==> src/rtl/divider_seq16_pkg.sv <==
// Shared constants, FSM state encoding and helpers for the 16-bit sequential divider.
package divider_seq16_pkg;

   localparam int DIV_WIDTH  = 16;
   localparam int ITER_COUNT = 16;

   localparam logic [DIV_WIDTH-1:0] DIV_ZERO_QUOT = 16'hFFFF;

   typedef enum logic [1:0] {
      ST_IDLE = 2'd0,
      ST_RUN  = 2'd1,
      ST_DONE = 2'd2
   } state_e;

   function automatic logic [DIV_WIDTH-1:0] negate(input logic [DIV_WIDTH-1:0] v);
      return ~v + 16'd1;
   endfunction

endpackage

==> src/rtl/divider_seq16_addsub17.sv <==
// 17-bit adder/subtractor used for the trial subtract; cout is borrow-not when sub=1.
module addsub17
   import divider_seq16_pkg::*;
(
   input  logic [DIV_WIDTH:0] a,
   input  logic [DIV_WIDTH:0] b,
   input  logic               sub,
   output logic [DIV_WIDTH:0] sum,
   output logic               cout
);

   logic [DIV_WIDTH+1:0] total;

   assign total = {1'b0, a} + {1'b0, b ^ {(DIV_WIDTH+1){sub}}} + {{(DIV_WIDTH+1){1'b0}}, sub};
   assign sum   = total[DIV_WIDTH:0];
   assign cout  = total[DIV_WIDTH+1];

endmodule

==> src/rtl/divider_seq16.sv <==
// Sequential restoring divider, 16 bits, one quotient bit per cycle.
// Optional signed (truncating) mode enabled by defining DIVIDER_SIGNED_EN.
module divider_seq16
   import divider_seq16_pkg::*;
(
   input  logic                 clk,
   input  logic                 rst,
   input  logic                 start,
   input  logic [DIV_WIDTH-1:0] dividend,
   input  logic [DIV_WIDTH-1:0] divisor,
`ifdef DIVIDER_SIGNED_EN
   input  logic                 signed_op,
`endif
   output logic [DIV_WIDTH-1:0] quotient,
   output logic [DIV_WIDTH-1:0] remainder,
   output logic                 busy,
   output logic                 done,
   output logic                 div_by_zero,
   output logic                 overflow
);

   state_e               state_q, state_d;
   logic [4:0]           cnt_q, cnt_d;
   logic [DIV_WIDTH-1:0] a_q, a_d;         // dividend shifting out, quotient shifting in
   logic [DIV_WIDTH-1:0] p_q, p_d;         // partial remainder
   logic [DIV_WIDTH-1:0] d_q, d_d;
   logic [DIV_WIDTH-1:0] quot_q, quot_d;
   logic [DIV_WIDTH-1:0] rem_q, rem_d;
   logic                 done_q, done_d;
   logic                 dz_q, dz_d;
   logic                 dz_out_q, dz_out_d;

   logic [DIV_WIDTH-1:0] mag_a, mag_b;
   logic [DIV_WIDTH:0]   trial_a, diff;
   logic                 no_borrow;

`ifdef DIVIDER_SIGNED_EN
   logic neg_a, neg_b, ovf_hit;
   logic qneg_q, qneg_d;
   logic rneg_q, rneg_d;
   logic ovf_q, ovf_d;
   logic ovf_out_q, ovf_out_d;

   assign neg_a   = signed_op & dividend[DIV_WIDTH-1];
   assign neg_b   = signed_op & divisor[DIV_WIDTH-1];
   assign mag_a   = neg_a ? negate(dividend) : dividend;
   assign mag_b   = neg_b ? negate(divisor) : divisor;
   assign ovf_hit = neg_a & neg_b & (dividend == 16'h8000) & (divisor == 16'hFFFF);
`else
   assign mag_a = dividend;
   assign mag_b = divisor;
`endif

   assign trial_a = {p_q, a_q[DIV_WIDTH-1]};

   addsub17 u_trial (
      .a    (trial_a),
      .b    ({1'b0, d_q}),
      .sub  (1'b1),
      .sum  (diff),
      .cout (no_borrow)
   );

   always_comb begin
      state_d  = state_q;
      cnt_d    = cnt_q;
      a_d      = a_q;
      p_d      = p_q;
      d_d      = d_q;
      quot_d   = quot_q;
      rem_d    = rem_q;
      done_d   = 1'b0;
      dz_d     = dz_q;
      dz_out_d = dz_out_q;
`ifdef DIVIDER_SIGNED_EN
      qneg_d    = qneg_q;
      rneg_d    = rneg_q;
      ovf_d     = ovf_q;
      ovf_out_d = ovf_out_q;
`endif
      case (state_q)
         ST_IDLE: begin
            if (start) begin
               cnt_d = 5'd0;
               d_d   = mag_b;
               if (divisor == '0) begin
                  // Zero divisor skips RUN; the result is preloaded so DONE treats it uniformly.
                  state_d = ST_DONE;
                  a_d     = DIV_ZERO_QUOT;
                  p_d     = dividend;
                  dz_d    = 1'b1;
`ifdef DIVIDER_SIGNED_EN
                  qneg_d = 1'b0;
                  rneg_d = 1'b0;
                  ovf_d  = 1'b0;
`endif
               end else begin
                  state_d = ST_RUN;
                  a_d     = mag_a;
                  p_d     = '0;
                  dz_d    = 1'b0;
`ifdef DIVIDER_SIGNED_EN
                  qneg_d = neg_a ^ neg_b;
                  rneg_d = neg_a;
                  ovf_d  = ovf_hit;
`endif
               end
            end
         end
         ST_RUN: begin
            a_d = {a_q[DIV_WIDTH-2:0], no_borrow};
            p_d = no_borrow ? diff[DIV_WIDTH-1:0] : trial_a[DIV_WIDTH-1:0];
            if (cnt_q == 5'(ITER_COUNT - 1)) begin
               state_d = ST_DONE;
               cnt_d   = 5'd0;
            end else begin
               cnt_d = cnt_q + 5'd1;
            end
         end
         ST_DONE: begin
            state_d  = ST_IDLE;
            done_d   = 1'b1;
            dz_out_d = dz_q;
`ifdef DIVIDER_SIGNED_EN
            quot_d    = qneg_q ? negate(a_q) : a_q;
            rem_d     = rneg_q ? negate(p_q) : p_q;
            ovf_out_d = ovf_q;
`else
            quot_d = a_q;
            rem_d  = p_q;
`endif
         end
         default: state_d = ST_IDLE;
      endcase
   end

   always_ff @(posedge clk) begin
      if (rst) begin
         state_q  <= ST_IDLE;
         cnt_q    <= 5'd0;
         a_q      <= '0;
         p_q      <= '0;
         d_q      <= '0;
         quot_q   <= '0;
         rem_q    <= '0;
         done_q   <= 1'b0;
         dz_q     <= 1'b0;
         dz_out_q <= 1'b0;
`ifdef DIVIDER_SIGNED_EN
         qneg_q    <= 1'b0;
         rneg_q    <= 1'b0;
         ovf_q     <= 1'b0;
         ovf_out_q <= 1'b0;
`endif
      end else begin
         state_q  <= state_d;
         cnt_q    <= cnt_d;
         a_q      <= a_d;
         p_q      <= p_d;
         d_q      <= d_d;
         quot_q   <= quot_d;
         rem_q    <= rem_d;
         done_q   <= done_d;
         dz_q     <= dz_d;
         dz_out_q <= dz_out_d;
`ifdef DIVIDER_SIGNED_EN
         qneg_q    <= qneg_d;
         rneg_q    <= rneg_d;
         ovf_q     <= ovf_d;
         ovf_out_q <= ovf_out_d;
`endif
      end
   end

   assign quotient    = quot_q;
   assign remainder   = rem_q;
   assign busy        = (state_q != ST_IDLE);
   assign done        = done_q;
   assign div_by_zero = dz_out_q;
`ifdef DIVIDER_SIGNED_EN
   assign overflow = ovf_out_q;
`else
   assign overflow = 1'b0;
`endif

endmodule
==> config.mk <==
export PLATFORM = ihp-sg13g2
export DESIGN_NAME = divider_seq16
export DESIGN_NICKNAME = d
export VERILOG_FILES = /design/src/rtl/divider_seq16_pkg.sv /design/src/rtl/divider_seq16_addsub17.sv /design/src/rtl/divider_seq16.sv
export SDC_FILE = /design/constraint.sdc
export NUM_CORES = 1
export LEC_CHECK = 0
export BUFFER_PORTS_ARGS = -buffer_cell sg13g2_buf_1
export CORE_MARGIN = 25
export CORE_UTILIZATION = 38
export CTS_CLUSTER_DIAMETER = 80
export DETAILED_ROUTE_END_ITERATION = 8
export GPL_TIMING_DRIVEN = 0
export MAX_ROUTING_LAYER = Metal4
export PLACE_DENSITY = 0.63
export SETUP_SLACK_MARGIN = 0.05
export SKIP_CTS_REPAIR_TIMING = 1
export SYNTH_ARGS = -nofsm -noshare
export SYNTH_HDL_FRONTEND = slang
export SYNTH_HIERARCHICAL = 1
export SYNTH_SLANG_ARGS = --single-unit
==> constraint.sdc <==
create_clock -name clk -period 2.4 [get_ports clk]
set_input_delay 0.48 -clock clk [delete_from_list [all_inputs] [get_ports clk]]
set_output_delay 0.48 -clock clk [all_outputs]
set_load 0.005 [all_outputs]
==> impl_metrics.toml <==
[clock_network]
clk_latency_ns = 0.31
h-tree-depth = 4
clock_sinks = 90
clkTransAtPathRegs_ns = 0.03
cts_max_path_buffers = 2
cts_buffers = 17
cts_tree = "built"
cts-root-buf = "buf_8"

[sta]
period_share_pct = 103
finClkSkew_ns = 0.0139
setup_viol_count_final = 15
period_minus_slack_ns = 2.48
worst_slack_ns = -0.0814
drv_fanout = 1
drv_slew = 0
slew_headroom_pct = 86.2
hold_viol = 0
rsz0062_at_grt = "yes"
worstMarginPinSlew_ns = 0.346
clock.fmax_mhz = 403
hold_ws_ns = 0.292

[cells_and_area]
layout.nets = 1046
instances_no_fill = 1015
final_common_cell = "nand2_1"
layout_common_cells = "149 x nand2_1, 145 x buf_1, 91 x tiehi, 87 x dfrbpq_1, 74 x a21oi_1"
area_growth_pct = 25.0
drive_above_1_share_pct = 10.1
antennaDiodeCount = 0
final_area_um2 = 13700
nFillCells = 1711

[detailed_routing]
wl_um = 25300
vias = 5785
ant_nets = 0
viasPerCell = 5.70
drtIter0Drc = 260
firstDrtPassIters = 4
drc = 0
wl_per_cell_um = 24.9

[min_path]
worstHoldStart = "cnt_q[4]"
holdPathStages = 2
min_to = "cnt_q[4]"
hp-class = "register to register"

[worst_setup_path]
endpoint_kind = "register"
cp_cell_sequence = "buf_8 -> nand2b_1 -> a21o_1 -> nand4_1 -> a22oi_1 -> nor2_2 -> nor4_2 -> nor4_2 -> a21o_1 -> nor2_2 -> nand2_1 -> a221oi_1 -> buf_4 -> buf_4 -> mux2_1 -> nand2_1 -> a21o_1 -> a22oi_1"
reg2reg_from = "p_q[0]"
crit_path_start = "p_q[0]"
r2r_setup_slack_ns = -0.08
reg2reg_to = "p_q[11]"
crit_path_max_incr_delay_ns = 0.21
r2r_cells = 18
startpoint_type = "register"
crit_type = "register to register"
crit_top_cell = "a21o_1"
crit_required_ns = 2.57
worstPathArrival_ns = 2.66
cp_max_fo = 8
cp_slowest_cell = "dfrbpq_2"

[floorplanning]
coreArea_um2 = 28100
dieArea_um2 = 48300
io_pins = 71
n_tap_cell = 0
die_width_um = 220
die_h_um = 220
rows = 44
start_util_pct = 39.0

[synth]
synth_area_um2 = 10900
ys_warn_count = 4
syn_area_per_cell_um2 = 14.4
synth_cells = 760

[flow_run]
maxCapViolCount = 0

[power]
ir_drop_uv = 8800
cellLeakagePower_nw = 960
total_power_mw = 4.20
power_density_nw_per_um2 = 307

[grt]
antenna_found_initial = 0
grt_usage_pct = 9.78
grt_max_degree = 17
grt_pass1_vias = 5912
grt_pass1_wl_um = 38700
overflow = 0

[placement]
placed_area_um2 = 12500
portBuffers = 69
gp_congestion = 0.607
dp_hpwl_um = 20300
place_ws_ns = -0.644
placed_cells = 971

[outcome]
violations = "max-fanout violations, negative setup slack"
status = "finished, violations left"
-- worst max-delay path, delay by kind of cell (launching register included) --
kind / cells / cell delay (ns)
AO/OA/AOI/OAI: 6 / 0.80
buffers and inverters: 3 / 0.34
flip-flops: 1 / 0.21
multiplexers: 1 / 0.17
AND/OR/NAND/NOR: 8 / 0.84
-- per-layer routing --
layer	vias to the layer above	wire length, µm	GRT usage (%)
Metal5	-	0	-
Metal4	0	561	0
Metal3	105	11800	11.8
Metal2	2595	13000	17.0
Metal1	3085	-	-
-- stage by stage --
step	TNS (ns)	util [%]
floorplan	0	-
global placement	-4.25	43.2
detailed placement	-7.74	44.4
CTS	-7.86	47.2
global route	-3.69	48.7
finish	-0.857	48.7
-- power by group --
| group | switching [mW] | internal (mW) |
|---|---|---|
| Combinational | 0.311 | 0.244 |
| Sequential | 0.0481 | 2.11 |
| Clock | 0.486 | 1.01 |
| Total | 0.845 | 3.36 |
-- final cells by class --
type                            count  area, µm²  share of cell area (%)
Timing Repair Buffer              139       1130                    8.26
Sequential cell                    90       4410                    32.3
Clock inverter                      6       32.7                   0.239
Tie cell                           95        689                    5.04
Inverter                           54        296                    2.16
Clock buffer                       17        749                    5.48
Buffer                             56        637                    4.66
Multi-Input combinational cell    558       5730                    41.9
-- worst max path at each step --
stage / endpoint / slack, ns / depth (start not counted)
global route: p_q[0] / -0.25 / 18
floorplan: p_q[5] / 0.05 / 17
CTS: p_q[6] / -0.67 / 19
global placement: p_q[3] / -0.32 / 17
finish: p_q[11] / -0.08 / 18
detailed placement: p_q[5] / -0.64 / 19
-- registers in the layout, summed over array words and instances (netlist names) --
| name | cells |
|---|---|
| a_q | 16 |
| d_q | 16 |
| p_q | 16 |
| quotient | 16 |
| remainder | 16 |
| cnt_q | 5 |
| state_q | 2 |
| div_by_zero | 1 |
| done | 1 |
| dz_q | 1 |
Power figures use the tool's default switching activity.
